## config.mk

```make
export PLATFORM = ihp-sg13g2
export DESIGN_NAME = fc_tensor_fetch
export DESIGN_NICKNAME = d
export VERILOG_FILES = /design/src/rtl/fc_tensor_fetch.sv
export SDC_FILE = /design/constraint.sdc
export NUM_CORES = 1
export LEC_CHECK = 0
export ABC_AREA = 1
export BUFFER_PORTS_ARGS = -buffer_cell sg13g2_buf_2
export CORE_MARGIN = 25
export CORE_UTILIZATION = 46
export DETAILED_ROUTE_END_ITERATION = 7
export HOLD_SLACK_MARGIN = 0.05
export PLACE_DENSITY = 0.79
export SYNTH_ARGS = -nofsm -noshare
export SYNTH_HDL_FRONTEND = slang
export SYNTH_SLANG_ARGS = --single-unit
```

## constraint.sdc

```tcl
create_clock -name clk -period 1.96 [get_ports clk]
set_input_delay 0.392 -clock clk [delete_from_list [all_inputs] [get_ports clk]]
set_output_delay 0.392 -clock clk [all_outputs]
set_load 0.05 [all_outputs]
```

## src/rtl/fc_tensor_fetch.sv

```systemverilog
// Fetches bias, weight, data tensors over burst reads into flat vectors; stalls on ar_ready/r_valid, holds until fc_take.
// Optional r_last protocol checking is enabled by defining FC_FETCH_RLAST_CHK_EN.
module fc_tensor_fetch #(
   parameter int         BATCH = 1,
   parameter int         FEAT  = 1,
   parameter int         OUTF  = 1,
   parameter int         BURST = 16,
   parameter logic [3:0] ARID  = 4'b1001
) (
   input  logic                       clk,
   input  logic                       rst_n,
   output logic                       ar_valid,
   input  logic                       ar_ready,
   output logic [3:0]                 ar_id,
   output logic [3:0]                 ar_len,
   output logic [27:0]                ar_addr,
   input  logic                       r_valid,
   input  logic [3:0]                 r_id,
   input  logic                       r_last,
   input  logic [31:0]                r_data,
   output logic                       addr_rq,
   output logic [2:0]                 addr_type,
   input  logic [27:0]                init_addr,
   input  logic                       init_addr_en,
   output logic [BATCH*FEAT*32-1:0]   fc_data,
   output logic [FEAT*OUTF*32-1:0]    fc_weight,
   output logic [OUTF*32-1:0]         fc_bias,
   output logic                       fc_valid,
   input  logic                       fc_take,
   output logic                       rd_end,
   output logic                       err
);

   localparam int DSZ   = BATCH * FEAT;
   localparam int WSZ   = FEAT * OUTF;
   localparam int BSZ   = OUTF;
   localparam int MAXSZ = (DSZ > WSZ) ? ((DSZ > BSZ) ? DSZ : BSZ) : ((WSZ > BSZ) ? WSZ : BSZ);
   localparam int CW    = $clog2(MAXSZ + 1);

   typedef enum logic [2:0] {IDLE, ADDR, AR, RD, HOLD} state_t;
   typedef enum logic [1:0] {T_BIAS, T_WEIGHT, T_DATA} tensor_t;

   state_t                   state_q, state_d;
   tensor_t                  tsel_q;
   logic [CW-1:0]            cnt_q;
   logic [4:0]               beat_q;
   logic [4:0]               blen_q;
   logic [27:0]              addr_q;
   logic                     rd_end_q;
   logic [OUTF*32-1:0]       bias_q;
   logic [FEAT*OUTF*32-1:0]  weight_q;
   logic [BATCH*FEAT*32-1:0] data_q;

   logic [CW-1:0]            size_cur;
   logic [CW-1:0]            rem;
   logic [4:0]               blen_d;
   logic                     beat_ok;
   logic                     last_beat;
   logic                     tensor_last;

   always_comb begin
      size_cur = CW'(BSZ);
      case (tsel_q)
         T_WEIGHT: size_cur = CW'(WSZ);
         T_DATA:   size_cur = CW'(DSZ);
         default:  size_cur = CW'(BSZ);
      endcase
   end

   assign rem         = size_cur - cnt_q;
   assign blen_d      = (int'(rem) > BURST) ? 5'(BURST) : 5'(rem);
   assign beat_ok     = (state_q == RD) && r_valid && (r_id == ARID);
   // Burst end comes from the beat count alone; r_last never terminates a burst.
   assign last_beat   = beat_ok && (beat_q == blen_q - 5'd1);
   assign tensor_last = last_beat && (cnt_q == size_cur - CW'(1));

   always_ff @(posedge clk or negedge rst_n) begin
      if (!rst_n) state_q <= IDLE;
      else        state_q <= state_d;
   end

   always_comb begin
      state_d   = state_q;
      ar_valid  = 1'b0;
      addr_rq   = 1'b0;
      addr_type = 3'b000;
      fc_valid  = 1'b0;
      case (state_q)
         IDLE: state_d = ADDR;
         ADDR: begin
            addr_rq = 1'b1;
            case (tsel_q)
               T_WEIGHT: addr_type = 3'b010;
               T_DATA:   addr_type = 3'b001;
               default:  addr_type = 3'b100;
            endcase
            if (init_addr_en) state_d = AR;
         end
         AR: begin
            ar_valid = 1'b1;
            if (ar_ready) state_d = RD;
         end
         RD: begin
            if (last_beat) begin
               if (!tensor_last)          state_d = AR;
               else if (tsel_q == T_DATA) state_d = HOLD;
               else                       state_d = ADDR;
            end
         end
         HOLD: begin
            fc_valid = 1'b1;
            if (fc_take) state_d = ADDR;
         end
         default: state_d = IDLE;
      endcase
   end

   assign ar_id   = ar_valid ? ARID : 4'd0;
   assign ar_len  = ar_valid ? 4'(blen_d - 5'd1) : 4'd0;
   assign ar_addr = addr_q;

   always_ff @(posedge clk or negedge rst_n) begin
      if (!rst_n) begin
         tsel_q   <= T_BIAS;
         cnt_q    <= '0;
         beat_q   <= '0;
         blen_q   <= '0;
         addr_q   <= '0;
         rd_end_q <= 1'b0;
         bias_q   <= '0;
         weight_q <= '0;
         data_q   <= '0;
      end else begin
         rd_end_q <= (state_q == RD) && (state_d == HOLD);
         if ((state_q == ADDR) && init_addr_en) addr_q <= init_addr;
         if ((state_q == AR) && ar_ready) begin
            blen_q <= blen_d;
            beat_q <= '0;
         end
         if (beat_ok) begin
            beat_q <= beat_q + 5'd1;
            cnt_q  <= cnt_q + CW'(1);
            for (int k = 0; k < BSZ; k++)
               if (tsel_q == T_BIAS && cnt_q == CW'(k)) bias_q[k*32 +: 32] <= r_data;
            for (int k = 0; k < WSZ; k++)
               if (tsel_q == T_WEIGHT && cnt_q == CW'(k)) weight_q[k*32 +: 32] <= r_data;
            for (int k = 0; k < DSZ; k++)
               if (tsel_q == T_DATA && cnt_q == CW'(k)) data_q[k*32 +: 32] <= r_data;
            if (last_beat) addr_q <= addr_q + {21'd0, blen_q, 2'b00};
            if (tensor_last) begin
               cnt_q <= '0;
               if (tsel_q == T_BIAS) tsel_q <= T_WEIGHT;
               else                  tsel_q <= T_DATA;
            end
         end
         if ((state_q == HOLD) && fc_take) tsel_q <= T_BIAS;
      end
   end

   assign fc_bias   = bias_q;
   assign fc_weight = weight_q;
   assign fc_data   = data_q;
   assign rd_end    = rd_end_q;

`ifdef FC_FETCH_RLAST_CHK_EN
   logic err_q;
   always_ff @(posedge clk or negedge rst_n) begin
      if (!rst_n)                             err_q <= 1'b0;
      else if (beat_ok && (r_last != last_beat)) err_q <= 1'b1;
   end
   assign err = err_q;
`else
   logic unused_rlast;
   assign unused_rlast = r_last;
   assign err          = 1'b0;
`endif

endmodule
```

## ihp-sg13g2_excerpts/config.mk

```make
# From ihp-sg13g2/config.mk (excerpt)
# A value set with ?= is a default, which the design's own settings replace.
export DONT_USE_CELLS += \
sg13g2_lgcp_1 \
sg13g2_sighold \
sg13g2_slgcp_1 \
sg13g2_dfrbp_2
export MIN_ROUTING_LAYER    ?= Metal2
export MAX_ROUTING_LAYER    ?= Metal5
```

## ihp-sg13g2_excerpts/tech.lef

```lef
# From ihp-sg13g2/lef/sg13g2_tech.lef (excerpt)
LAYER Metal1
  TYPE ROUTING ;
  DIRECTION HORIZONTAL ;
  PITCH 0.42 ;
  WIDTH 0.16 ;
END Metal1
LAYER Metal2
  TYPE ROUTING ;
  DIRECTION VERTICAL ;
  PITCH 0.48 ;
  WIDTH 0.20 ;
END Metal2
LAYER Metal3
  TYPE ROUTING ;
  DIRECTION HORIZONTAL ;
  PITCH 0.42 ;
  WIDTH 0.20 ;
END Metal3
LAYER Metal4
  TYPE ROUTING ;
  DIRECTION VERTICAL ;
  PITCH 0.48 ;
  WIDTH 0.20 ;
END Metal4
LAYER Metal5
  TYPE ROUTING ;
  DIRECTION HORIZONTAL ;
  PITCH 0.42 ;
  WIDTH 0.20 ;
END Metal5
# From ihp-sg13g2/lef/sg13g2_stdcell.lef (excerpt)
SITE CoreSite
  CLASS CORE ;
  SIZE 0.48 BY 3.78 ;
END CoreSite
```

## ihp-sg13g2_excerpts/setRC.tcl

```tcl
# From ihp-sg13g2/setRC.tcl (excerpt)
# Resistance in kohm and capacitance in pF, per um of wire. Final timing uses extracted values instead.
set_layer_rc -layer Metal2 -resistance 2.53519E-03 -capacitance 1.69121E-04
set_layer_rc -layer Metal3 -resistance 1.54329E-03 -capacitance 1.82832E-04
set_layer_rc -layer Metal4 -resistance 6.31424E-04 -capacitance 1.66454E-04
set_layer_rc -layer Metal5 -resistance 6.84051E-04 -capacitance 8.57431E-05
set_wire_rc -signal -resistance 2.07259E-03 -capacitance 1.73072E-04
set_wire_rc -clock -resistance 2.48603E-03 -capacitance 1.44812E-04
```

## ihp-sg13g2_excerpts/cells.lib

```liberty
/* Excerpt of the cell library that the flow read, with its values unchanged. Cells: for some kinds
   of gate, the type with the most instances after synthesis of the first run. It also covers part
   of the worst setup path after layout of the first run. Some of that path's arcs have their delay
   table, in full. Other cells, attributes and tables are omitted. */
/* ihp-sg13g2/lib/sg13g2_stdcell_typ_1p20V_25C.lib */
library (sg13g2_stdcell_typ_1p20V_25C) {
  delay_model : table_lookup;
  capacitive_load_unit (1,pf);
  leakage_power_unit : "1pW";
  time_unit : "1ns";
  voltage_unit : "1V";
  nom_temperature : 25;
  nom_voltage : 1.2;
  operating_conditions (sg13g2_stdcell_typ_1p20V_25C) {
    process : 1;
    temperature : 25;
    voltage : 1.2;
  }
  lu_table_template (TIMING_DELAY_7x7ds1) {
    variable_1 : input_net_transition;
    variable_2 : total_output_net_capacitance;
  }
  cell (sg13g2_buf_2) {
    area : 9.072;
    pin (X) {
      direction : "output";
      function : "A";
      timing () {
        related_pin : "A";
        timing_sense : positive_unate;
        timing_type : combinational;
        cell_rise (TIMING_DELAY_7x7ds1) {
          index_1 ("0.0186, 0.0966, 0.174, 0.3294, 0.6408, 1.263, 2.5074");
          index_2 ("0.001, 0.0468, 0.078, 0.1296, 0.216, 0.36, 0.6");
          values ( \
            "0.0560683, 0.126202, 0.169967, 0.241918, 0.362315, 0.562233, 0.895548", \
            "0.0935084, 0.164723, 0.20844, 0.280341, 0.400506, 0.601202, 0.934418", \
            "0.117733, 0.190429, 0.234213, 0.306203, 0.42641, 0.626761, 0.960431", \
            "0.152792, 0.229717, 0.272788, 0.344359, 0.46425, 0.664215, 0.997503", \
            "0.200937, 0.287749, 0.330368, 0.401223, 0.520785, 0.719891, 1.05289", \
            "0.26609, 0.368462, 0.411913, 0.48229, 0.601108, 0.800279, 1.13212", \
            "0.354724, 0.48041, 0.528316, 0.600564, 0.719995, 0.917843, 1.24889" \
          );
        }
      }
    }
    pin (A) {
      direction : "input";
      capacitance : 0.00261926;
      rise_capacitance : 0.002663;
      fall_capacitance : 0.00257552;
    }
  }
  cell (sg13g2_dfrbpq_1) {
    area : 48.9888;
    cell_leakage_power : 510.516;
    pin (Q) {
      direction : "output";
      function : "IQ";
    }
    pin (CLK) {
      direction : "input";
      capacitance : 0.00276968;
      rise_capacitance : 0.00296935;
      fall_capacitance : 0.00253673;
    }
    pin (D) {
      direction : "input";
      capacitance : 0.00141962;
      rise_capacitance : 0.00140953;
      fall_capacitance : 0.00142972;
    }
    pin (RESET_B) {
      direction : "input";
      capacitance : 0.00508666;
      rise_capacitance : 0.00509659;
      fall_capacitance : 0.00507838;
    }
    ff (IQ,IQN) {
      clear : "RESET_B'";
      clocked_on : "CLK";
      next_state : "D";
    }
  }
  cell (sg13g2_nand2_1) {
    area : 7.2576;
    cell_leakage_power : 81.2456;
    pin (Y) {
      direction : "output";
      function : "!(A*B)";
    }
    pin (A) {
      direction : "input";
      capacitance : 0.00288593;
      rise_capacitance : 0.00292764;
      fall_capacitance : 0.00284422;
    }
    pin (B) {
      direction : "input";
      capacitance : 0.00297812;
      rise_capacitance : 0.00309603;
      fall_capacitance : 0.0028602;
    }
  }
  cell (sg13g2_nor3_2) {
    area : 16.3296;
    pin (Y) {
      direction : "output";
      function : "!(A+B+C)";
      timing () {
        related_pin : "B";
        timing_sense : negative_unate;
        timing_type : combinational;
        cell_rise (TIMING_DELAY_7x7ds1) {
          index_1 ("0.0186, 0.0966, 0.174, 0.3294, 0.6408, 1.263, 2.5074");
          index_2 ("0.001, 0.0468, 0.078, 0.1296, 0.216, 0.36, 0.6");
          values ( \
            "0.0646975, 0.269395, 0.406645, 0.633352, 1.01275, 1.64505, 2.69874", \
            "0.0892436, 0.298488, 0.43628, 0.663492, 1.04352, 1.67575, 2.72967", \
            "0.103805, 0.324675, 0.46273, 0.689967, 1.07028, 1.70316, 2.75697", \
            "0.121817, 0.374676, 0.516109, 0.744561, 1.12484, 1.75806, 2.81241", \
            "0.144463, 0.459076, 0.61494, 0.853322, 1.23753, 1.87139, 2.92623", \
            "0.178861, 0.584793, 0.771326, 1.04058, 1.44919, 2.09473, 3.1501", \
            "0.233236, 0.762208, 1.00207, 1.33103, 1.8054, 2.50736, 3.5984" \
          );
        }
      }
    }
    pin (A) {
      direction : "input";
      capacitance : 0.00575969;
      rise_capacitance : 0.00569391;
      fall_capacitance : 0.00582547;
    }
    pin (B) {
      direction : "input";
      capacitance : 0.0057518;
      rise_capacitance : 0.00575015;
      fall_capacitance : 0.00575344;
    }
    pin (C) {
      direction : "input";
      capacitance : 0.00557185;
      rise_capacitance : 0.00574315;
      fall_capacitance : 0.00540054;
    }
  }
  cell (sg13g2_o21ai_1) {
    area : 9.072;
    cell_leakage_power : 126.64;
    pin (Y) {
      direction : "output";
      function : "!((A1+A2)*B1)";
      timing () {
        related_pin : "A2";
        timing_sense : negative_unate;
        timing_type : combinational;
        cell_rise (TIMING_DELAY_7x7ds1) {
          index_1 ("0.0186, 0.0966, 0.174, 0.3294, 0.6408, 1.263, 2.5074");
          index_2 ("0.001, 0.0234, 0.039, 0.0648, 0.108, 0.18, 0.3");
          values ( \
            "0.0584838, 0.216364, 0.323736, 0.501108, 0.797254, 1.29094, 2.11355", \
            "0.0878974, 0.251992, 0.359716, 0.537206, 0.834034, 1.32767, 2.1505", \
            "0.108542, 0.286795, 0.394957, 0.572486, 0.869307, 1.3633, 2.186", \
            "0.138326, 0.351492, 0.466028, 0.646014, 0.942668, 1.43697, 2.25916", \
            "0.182284, 0.454787, 0.590403, 0.787454, 1.09313, 1.58775, 2.4096", \
            "0.246029, 0.602823, 0.773941, 1.01491, 1.36082, 1.8818, 2.7062", \
            "0.341258, 0.812032, 1.03885, 1.34698, 1.78162, 2.39048, 3.28783" \
          );
        }
      }
    }
    pin (A1) {
      direction : "input";
      capacitance : 0.00337155;
      rise_capacitance : 0.00346418;
      fall_capacitance : 0.00327892;
    }
    pin (A2) {
      direction : "input";
      capacitance : 0.0033406;
      rise_capacitance : 0.00352754;
      fall_capacitance : 0.00315366;
    }
    pin (B1) {
      direction : "input";
      capacitance : 0.00320963;
      rise_capacitance : 0.00329962;
      fall_capacitance : 0.00311964;
    }
  }
}
```

# Cells and area after synthesis of the first run, for the excerpt's cell types
# cell n area_um2
set synth_cells_by_type {}
lappend synth_cells_by_type {nand2_1 142 1030.6}
lappend synth_cells_by_type {dfrbpq_1 137 6711.5}
lappend synth_cells_by_type {o21ai_1 125 1134.0}
lappend synth_cells_by_type {nor3_2 4 65.3}
lappend synth_cells_by_type {{types not in the excerpt (19)} 226 1810.0}
lappend synth_cells_by_type {total 634 10751.3}

# Worst setup path after layout of the first run, arc by arc
# Extracted parasitics: loads include the wires, and delays are computed at the effective capacitance, not at the whole load.
dict set report layout_launch {
  kind {reg2reg}
  launch_clk_at_ns 0.3655
}
# cell arc edges input_wire_delay_ns in_slew_ns load_pF arc_delay_ns
set layout_arcs {}
lappend layout_arcs {dfrbpq_2 {CLK -> Q} {rise -> rise} 0.0000 0.0252 0.0140 0.1910}
lappend layout_arcs {nand3_1 {C -> Y} {rise -> fall} 0.0001 0.0418 0.0112 0.1268}
lappend layout_arcs {nor3_2 {C -> Y} {fall -> rise} 0.0001 0.1125 0.0104 0.1171}
lappend layout_arcs {nand4_1 {A -> Y} {rise -> fall} 0.0001 0.1101 0.0094 0.1571}
lappend layout_arcs {nor3_2 {B -> Y} {fall -> rise} 0.0001 0.1426 0.0246 0.2092}
lappend layout_arcs {nand4_1 {B -> Y} {rise -> fall} 0.0006 0.1899 0.0104 0.2015}
lappend layout_arcs {nor3_2 {C -> Y} {fall -> rise} 0.0001 0.1590 0.0069 0.1103}
lappend layout_arcs {nand4_1 {A -> Y} {rise -> fall} 0.0000 0.0980 0.0094 0.1539}
lappend layout_arcs {nor3_2 {C -> Y} {fall -> rise} 0.0001 0.1415 0.0209 0.1746}
lappend layout_arcs {buf_2 {A -> X} {rise -> rise} 0.0002 0.1719 0.0173 0.1429}
lappend layout_arcs {a21oi_1 {A1 -> Y} {rise -> fall} 0.0001 0.0504 0.0068 0.0771}
lappend layout_arcs {o21ai_1 {A2 -> Y} {fall -> rise} 0.0001 0.0681 0.0037 0.0967}
dict set report layout_capture {
  arrival_time_ns 2.1255
  required_time_ns 2.1936
  setup_slack_ns 0.0681
}

==> flow_summary.ini, run 1 <==
[outcome]
status = finished with violations
violations = max-fanout violations

[die]
coreArea_mm2 = 0.02301
num_io_pins = 211
fp.dieH_um = 202.9
num_rows = 40
die_w_um = 202.9
tapCellCount = 0
dieArea_mm2 = 0.04116
start_util_pct = 46.74

[worst_setup_path]
worstSetupPathType = reg -> reg
start_kind = flip-flop
endpoint_kind = flip-flop
worstPathMaxFanout = 5
cp.required_ns = 2.19
worstPathArrival_ns = 2.13

[routing]
drtPass1Iterations = 4
drc = 0
wl_per_cell_um = 27.96
ant_nets = 0
drt_iter0_drc = 325
wl_mm = 26.64
viasPerCell = 5.654
vias = 5388

[finish]
final_nets = 1015
fillerInstances = 1124
drive_above_1_share_pct = 28.23
insertedDiodeCount = 0
layout_commonest_cell = buf_2
layout_common_cells = buf_2 (210), nand2_1 (142), dfrbpq_1 (134)
final_area_mm2 = 0.01459
syn_to_final_growth_pct = 35.69

[global_routing]
grt_max_degree = 17
grt_overflow = 0
grt_pass1_wl_mm = 39.48
grt_pass1_vias = 5436
antenna_found_initial = 0
grt.total_usage_pct = 8.460

[hold_path]
hp-class = in -> reg

[synthesis]
synthCells = 634
synth.distinct_cells = 23
synth-seq-cells = 137
netlist_area_mm2 = 0.01075
yosys_warnings = 1
syn_area_per_cell_um2 = 16.96
yosysSeqAreaShare_pct = 62.42

[sta]
slew_violations = 0
hold_violations = 0
slew-limit-headroom_pct = 85.63
fin_crit_sh_pct = 96.53
post-route-min-period_ns = 1.892
drv_fanout = 1
setup_viol = 0
fin_hold_ws_ns = 0.2070
fin_skew_ns = 0.005453
fmax_mhz = 528.6
tightest_slew_ns = 0.3603
rsz0062_at_grt = yes

[cts]
hold_buffers = 0
cts_buffer_depth = 3
cts-htree-levels = 5
clk_latency_ns = 0.37
root_buffer = buf_8
cts_made_buffers = 49
clk_pin_slew_ns = 0.03
cts_num_sinks = 137
cts_tree = built

[placed_design]
gp_routability_congestion = 0.6013
port_buffers = 206
dp_hpwl_mm = 21.06
postPlaceCellArea_mm2 = 0.01297

[pwr]
leakagePower_uw = 0.6394
power.density_mw_per_mm2 = 688.1
vdd_drop_max_v = 0.03922
finalPower_uw = 10040

[job]
drv_cap = 0
cell families after synthesis:
| group | count (synthesis) | synth area share, % |
|---|---|---|
| other | 1 | 0.06750 |
| XOR/XNOR | 5 | 0.6750 |
| AND/OR/NAND/NOR | 225 | 16.66 |
| multiplexers | 2 | 0.3375 |
| AO/OA/AOI/OAI | 159 | 13.85 |
| flip-flops | 137 | 62.42 |
| buffers and inverters | 105 | 5.991 |
layout make-up:
cell class	count	area [um^2]	share of cell area (%)
Tie cell	3	21.77	0.1492
Clock inverter	9	48.99	0.3358
Multi-Input combinational cell	391	3393	23.26
Inverter	69	375.6	2.574
Clock buffer	51	1519	10.41
Timing Repair Buffer	293	2515	17.24
Sequential cell	137	6717	46.04
synthesized netlist by cell type, drive strengths merged:
library cell	count	area share [%]
xor2	1	0.14
tielo	1	0.068
and2	2	0.17
a22oi	21	2.1
a21o	1	0.12
nand3	29	2.4
nand4	6	0.61
nor2b	2	0.17
buf	36	2.5
o21ai	125	11
dfrbpq	137	62
nand2	142	9.6
a21oi	11	0.93
xnor2	4	0.54
nor2	21	1.4
nand2b	11	0.98
nor3	12	1.3
a221oi	1	0.14
inv	69	3.5
mux2	2	0.34
metal layers:
metal / share of wire (%) / vias to the layer above / wire length, um / GRT usage [%]
Metal1: - / 2830 / - / -
Metal2: 50 / 2428 / 13440 / 19.94
Metal3: 48 / 128 / 12660 / 14.32
Metal4: 2.0 / 2 / 543 / 0.1584
Metal5: 0.015 / - / 4 / 0
report_power, final:
part	internal (uW)	switching [uW]
Clock	2440	1020
Combinational	547	1390
Sequential	4400	241
Total	7390	2650
through the flow:
step	setup TNS, ns	utilization, %	cells	setup WS, ns
after floorplan	-0.8422	-	636	-0.1890
after global placement	0	56.38	887	0.1457
after detailed placement	0	56.38	887	0.08941
after CTS	0	63.19	947	0.03083
after global routing	-0.1182	63.41	953	-0.03166
final	0	63.41	953	0.06808
critical path, cell delays in order (launching register included):
cell and delay [ns]:
dfrbpq_2 0.19, nand3_1 0.13, nor3_2 0.12, nand4_1 0.16, nor3_2 0.21, nand4_1 0.20, nor3_2 0.11, nand4_1 0.15
nor3_2 0.17, buf_2 0.14, a21oi_1 0.08, o21ai_1 0.10
what timing repair did:
item | 4_1_cts | 5_1_grt
setup buffers | 0 | 6
resized for setup | 0 | 3
setup endpoints to repair | 0 | 9
worst paths after layout:
path | end | cells past startpoint | start | slack (ns)
max | ar_addr[24] | 11 | ar_addr[3] | 0.07
min | tsel_q[0] | 2 | fc_take | 0.21
max reg2reg | ar_addr[24] | 11 | ar_addr[3] | 0.07
min reg2reg | fc_data[31] | 2 | fc_data[31] | 0.29
max in group asynchronous | ar_addr[0] | 3 | rst_n | 1.17
min in group asynchronous | fc_weight[6] | 2 | rst_n | 0.41
flip-flops by register name (all words and copies together) (netlist names), 2 cells and up:
name       count
tsel_q         2
beat_q         5
fc_data       32
fc_bias       32
state_q        3
fc_weight     32
ar_addr       28
(Power assumes the default switching activity.)
==> run 2, diff against run 1 <==
==> constraint.sdc (replaced) <==
create_clock -name clk -period 1.6 [get_ports clk]
set_input_delay 0.32 -clock clk [delete_from_list [all_inputs] [get_ports clk]]
set_output_delay 0.32 -clock clk [all_outputs]
set_load 0.05 [all_outputs]
==> run 2 against run 1 <==
  * The run ends with max-fanout violations, negative setup slack unresolved
  * Combinational power up 28%
  * Register-to-register slack worse by 0.27 ns
  * Die area unchanged
  * Final area up 2.3%
  * Critical path depth up 1
  * Routed wire length up 2.0%
  * Non-clock buffer count up 20
  * Setup slack worse by 0.27 ns
  * Via count up 1.8%
  * Clock power up 22%
  * Clock skew about the same
  * Core utilization up 1.4 points
  * Highest routed layer unchanged
==> flow_summary.ini, run 2 (synthesis results as in run 1) <==
[outcome]
status = finished with violations
violations = max-fanout violations, negative setup slack

[worst_setup_path]
r2r-start = ar_addr[3]
worstReg2RegEnd = ar_addr[27]
worstPathArrival_ns = 2.05
start_kind = flip-flop
worstPathMaxFanout = 5
worstSetupPathType = reg -> reg
cp.required_ns = 1.85
reg2reg_depth = 12
endpoint_kind = flip-flop
r2r_slack_ns = -0.20

[sta]
rsz0062_at_grt = yes
slew_violations = 0
fmax_mhz = 556.4
fin_skew_ns = 0.005844
post-route-min-period_ns = 1.797
setup_tns_ns = -1.529
hold_violations = 0
timing.final.ws_setup_ns = -0.1972
slew-limit-headroom_pct = 89.75
tightest_slew_ns = 0.2570
setup_viol = 11
fin_crit_sh_pct = 112.3
drv_fanout = 1

[placed_design]
postPlaceCellArea_mm2 = 0.01323
port_buffers = 206
dp_cells = 903
dpl_worst_slack_ns = -0.1880
gp_routability_congestion = 0.5876
dp_hpwl_mm = 21.50

[job]
drv_cap = 0

[die]
num_io_pins = 211
fp.dieH_um = 202.9
tapCellCount = 0
num_rows = 40
coreArea_mm2 = 0.02301
start_util_pct = 46.74
dieArea_mm2 = 0.04116
die_w_um = 202.9

[finish]
final_nets = 1035
drive_above_1_share_pct = 31.79
final_area_mm2 = 0.01492
fillerInstances = 1125
insertedDiodeCount = 0
syn_to_final_growth_pct = 38.78
layout_common_cells = buf_2 (223), nand2_1 (141), dfrbpq_1 (133)
multi_input_area_mm2 = 0.003442
area.sequential_mm2 = 0.006719
layout_commonest_cell = buf_2
finalNonFillerCells = 972

[global_routing]
grt_pass1_wl_mm = 39.97
grt_pass1_vias = 5456
grt.total_usage_pct = 8.556
grt_max_degree = 17
antenna_found_initial = 0
grt_overflow = 0

[routing]
drtPass1Iterations = 4
ant_nets = 0
drt_iter0_drc = 329
wl_mm = 27.17
viasPerCell = 5.641
vias = 5483
drc = 0
wl_per_cell_um = 27.95

[hold_path]
worstHoldStart = fc_take
min_to = tsel_q[0]
holdPathStages = 2
hp-class = in -> reg

[cts]
cts_buffer_depth = 3
root_buffer = buf_8
cts_num_sinks = 137
hold_buffers = 0
cts-htree-levels = 5
cts_made_buffers = 49
clk_latency_ns = 0.37
clk_pin_slew_ns = 0.03
cts_tree = built

[pwr]
power.density_mw_per_mm2 = 828.8
vdd_drop_max_v = 0.009493
leakagePower_uw = 0.6234
run 2: timing repair:
action                     CTS  global route
setup buffers                4             7
pin swaps                    4             3
setup endpoints to repair   10            28
gates cloned                 0             0
resized for setup            4            13
hold endpoints to repair     0             0
run 2: metrics by stage:
step                util, %  hold slack [ns]  power, uW
finish                64.86           0.1396      12370
global route          64.86           0.1223      12790
CTS                   64.46           0.1243      12380
detailed placement    57.48           0.2807       8134
global placement      57.48           0.2763       8099
floorplan                 -           0.2736       7261
run 2: critical path, cell delays in order, from the launching register on:
cell and delay [ns]:
dfrbpq_2 0.19, nand3_1 0.12, nor3_2 0.12, nand4_1 0.18, nor3_2 0.15, nand4_1 0.17
nor3_2 0.11, nand4_1 0.16, nor3_2 0.16, nand3_1 0.15, nand2b_1 0.07, nand3_1 0.07
nand2_1 0.04
run 2: cell type report:
type	count	share of cell area, %
clock buffer	50	10.13
clock inverter	9	0.3283
inverter	69	2.529
multi-input combinational	391	23.07
sequential	137	45.03
tie	3	0.1459
timing repair buffer	313	18.77
run 2: worst max path at each step:
| stage | from | endpoint | slack [ns] | cells after the start |
|---|---|---|---|---|
| floorplan | ar_addr[3] | ar_addr[26] | -0.55 | 12 |
| global placement | ar_addr[3] | ar_addr[23] | -0.12 | 12 |
| detailed placement | ar_addr[3] | ar_addr[27] | -0.19 | 12 |
| CTS | ar_addr[3] | ar_addr[26] | -0.17 | 12 |
| global route | ar_addr[3] | ar_addr[27] | -0.34 | 12 |
| finish | ar_addr[3] | ar_addr[27] | -0.20 | 12 |
run 2: per-layer routing:
| metal | GRT usage [%] | vias to the layer above | wire length (um) |
|---|---|---|---|
| Metal2 | 20.50 | 2514 | 13910 |
| Metal4 | 0 | 6 | 495 |
| Metal1 | - | 2863 | - |
| Metal5 | 0 | - | 24 |
| Metal3 | 14.34 | 100 | 12740 |
run 2: where the power goes:
group	switching (uW)	internal [uW]	total, uW
clock network	1230	2980	4210
registers	279	5390	5670
logic	1750	727	2480
==> run 3, diff against run 2 <==
--- a/config.mk
+++ b/config.mk
@@ -6,12 +6,13 @@
 export NUM_CORES = 1
 export LEC_CHECK = 0
 export ABC_AREA = 1
-export BUFFER_PORTS_ARGS = -buffer_cell sg13g2_buf_2
+export BUFFER_PORTS_ARGS = -buffer_cell sg13g2_buf_1
 export CORE_MARGIN = 25
 export CORE_UTILIZATION = 46
 export DETAILED_ROUTE_END_ITERATION = 7
 export HOLD_SLACK_MARGIN = 0.05
 export PLACE_DENSITY = 0.79
+export SKIP_CTS_REPAIR_TIMING = 1
 export SYNTH_ARGS = -nofsm -noshare
 export SYNTH_HDL_FRONTEND = slang
 export SYNTH_SLANG_ARGS = --single-unit
==> run 3 against run 2 <==
  * The flow still finishes with violations (max-fanout violations, negative setup slack)
  * Flip-flop and latch count is the same
  * Setup slack got worse by 0.0051 ns
  * Sequential share of layout area up 0.88 points
  * Clock skew down 0.0029 ns
  * Final area is 1.9% lower
  * Global-route usage is essentially flat
  * Sequential power hardly changed
  * Non-clock buffer count increased by 8
==> flow_summary.ini, run 3 (synthesis results as in run 1) <==
[hold_path]
hp-class = in -> reg

[placed_design]
dpl_worst_slack_ns = -0.2164
gp_routability_congestion = 0.5973
dp_cells = 905
port_buffers = 206
dp_hpwl_mm = 21.52

[die]
num_rows = 40
fp.dieH_um = 202.9
die_w_um = 202.9
num_io_pins = 211
tapCellCount = 0
start_util_pct = 46.74
dieArea_mm2 = 0.04116
coreArea_mm2 = 0.02301

[pwr]
combPwrFrac_pct = 19.5
power.density_mw_per_mm2 = 838.1
vdd_drop_max_v = 0.01051
finalPower_uw = 12270
seqPwrFrac_pct = 46.2
p_sw_uw = 3273
power_frac_clock_pct = 34.2
leakagePower_uw = 0.6287
netSwitchingFraction_pct = 26.68
internal_power_uw = 8992

[finish]
layout_commonest_cell = buf_1
syn_to_final_growth_pct = 36.11
final_nets = 1043
finalNonFillerCells = 979
drive_above_1_share_pct = 12.26
insertedDiodeCount = 0
layout_common_cells = buf_1 (280), nand2_1 (138), dfrbpq_1 (133)

[sta]
post-route-min-period_ns = 1.802
fin_hold_ws_ns = 0.1495
fin_skew_ns = 0.002964
fmax_mhz = 554.8
hold_violations = 0
timing.final.ws_setup_ns = -0.2024
setup_viol = 10
drv_fanout = 1
tightest_slew_ns = 0.2649
slew_violations = 0
rsz0062_at_grt = yes
slew-limit-headroom_pct = 89.43
fin_crit_sh_pct = 112.6

[routing]
ant_nets = 0
dr_wl_metal4_um = 571
dr_wl_metal3_mm = 13.03
wl_mm = 27.39
drtPass1Iterations = 4
vias = 5571
wl_per_cell_um = 27.98
drt_iter0_drc = 291
drt-metal2-wl_mm = 13.79
viasPerCell = 5.691
drc = 0

[worst_setup_path]
cp.required_ns = 1.85
worstPathArrival_ns = 2.05
worstSetupPathType = reg -> reg
start_kind = flip-flop
r2r_slack_ns = -0.20
endpoint_kind = flip-flop
worstPathMaxFanout = 5

[outcome]
violations = max-fanout violations, negative setup slack
status = finished with violations

[global_routing]
grt_pass1_vias = 5640
grt_pass1_wl_mm = 40.50
grt.total_usage_pct = 8.598
grt_overflow = 0
grt_max_degree = 17
antenna_found_initial = 0

[cts]
cts_num_sinks = 137
clk_latency_ns = 0.37
cts-htree-levels = 5
root_buffer = buf_8
cts_tree = built
clk_pin_slew_ns = 0.02
cts_buffer_depth = 3
cts_made_buffers = 49

[job]
drv_cap = 0
==> run 3: cell count changes in the layout (fill, tap and decap cells not counted), moves of 3 or more <==
cell / delta
buf_1: +205
buf_2: -195
buf_4: -3
nand2_1: -3
nand2_2: +3
nor2_1: -4
nor2_2: +4
==> run 3: path summary, 6_finish.rpt <==
check / cells past startpoint / startpoint / endpoint
setup reg to reg: 12 / ar_addr[3] / ar_addr[26]
hold / removal: 2 / init_addr[0] / ar_addr[0]
max in group asynchronous: 3 / rst_n / fc_data[16]
hold reg to reg: 2 / fc_weight[4] / fc_weight[4]
min in group asynchronous: 1 / rst_n / fc_bias[13]
setup / recovery: 12 / ar_addr[3] / ar_addr[26]
==> run 3: layout make-up <==
| class | instances | area [um^2] |
|---|---|---|
| tie | 3 | 21.77 |
| clock inverter | 9 | 48.99 |
| sequential | 137 | 6719 |
| inverter | 69 | 379.2 |
| clock buffer | 49 | 1504 |
| fill | 1120 | 8372 |
| timing repair buffer | 321 | 2484 |
| multi-input combinational | 391 | 3478 |
==> run 3: through the flow <==
step	TNS, ns	util [%]	area, um^2
after floorplan	-4.098	-	10800
after global placement	-0.6553	55.87	12850
after detailed placement	-2.001	55.87	12850
after CTS	-2.585	62.62	14410
after global routing	-2.976	63.61	14640
final	-1.380	63.61	14640
==> run 3: per-layer routing <==
metal	part of all wire [%]	track usage, %	vias to the layer above
Metal1	-	-	2881
Metal2	50	20.14	2576
Metal3	48	14.70	114
Metal4	2.1	0.09505	0
Metal5	0	0	-
==> run 3: critical path, stage by stage, from the launching register on <==
cell and delay (ns):
dfrbpq_2 0.18, nand3_1 0.12, nor3_2 0.12, nand4_1 0.16, nor3_2 0.15, nand4_1 0.17, nor3_2 0.11, nand4_1 0.15
nor3_2 0.20, nand3_1 0.14, buf_1 0.10, nand3_1 0.05, nand2_1 0.04
==> run 3: power by group through the flow <==
stage | sequential [uW] | clock [uW] | combinational, uW
finish | 5670 | 4200 | 2390
global route | 5720 | 4390 | 2560
CTS | 5660 | 4240 | 2330
detailed placement | 5690 | 0 | 2310
global placement | 5670 | 0 | 2290
floorplan | 6420 | 0 | 844
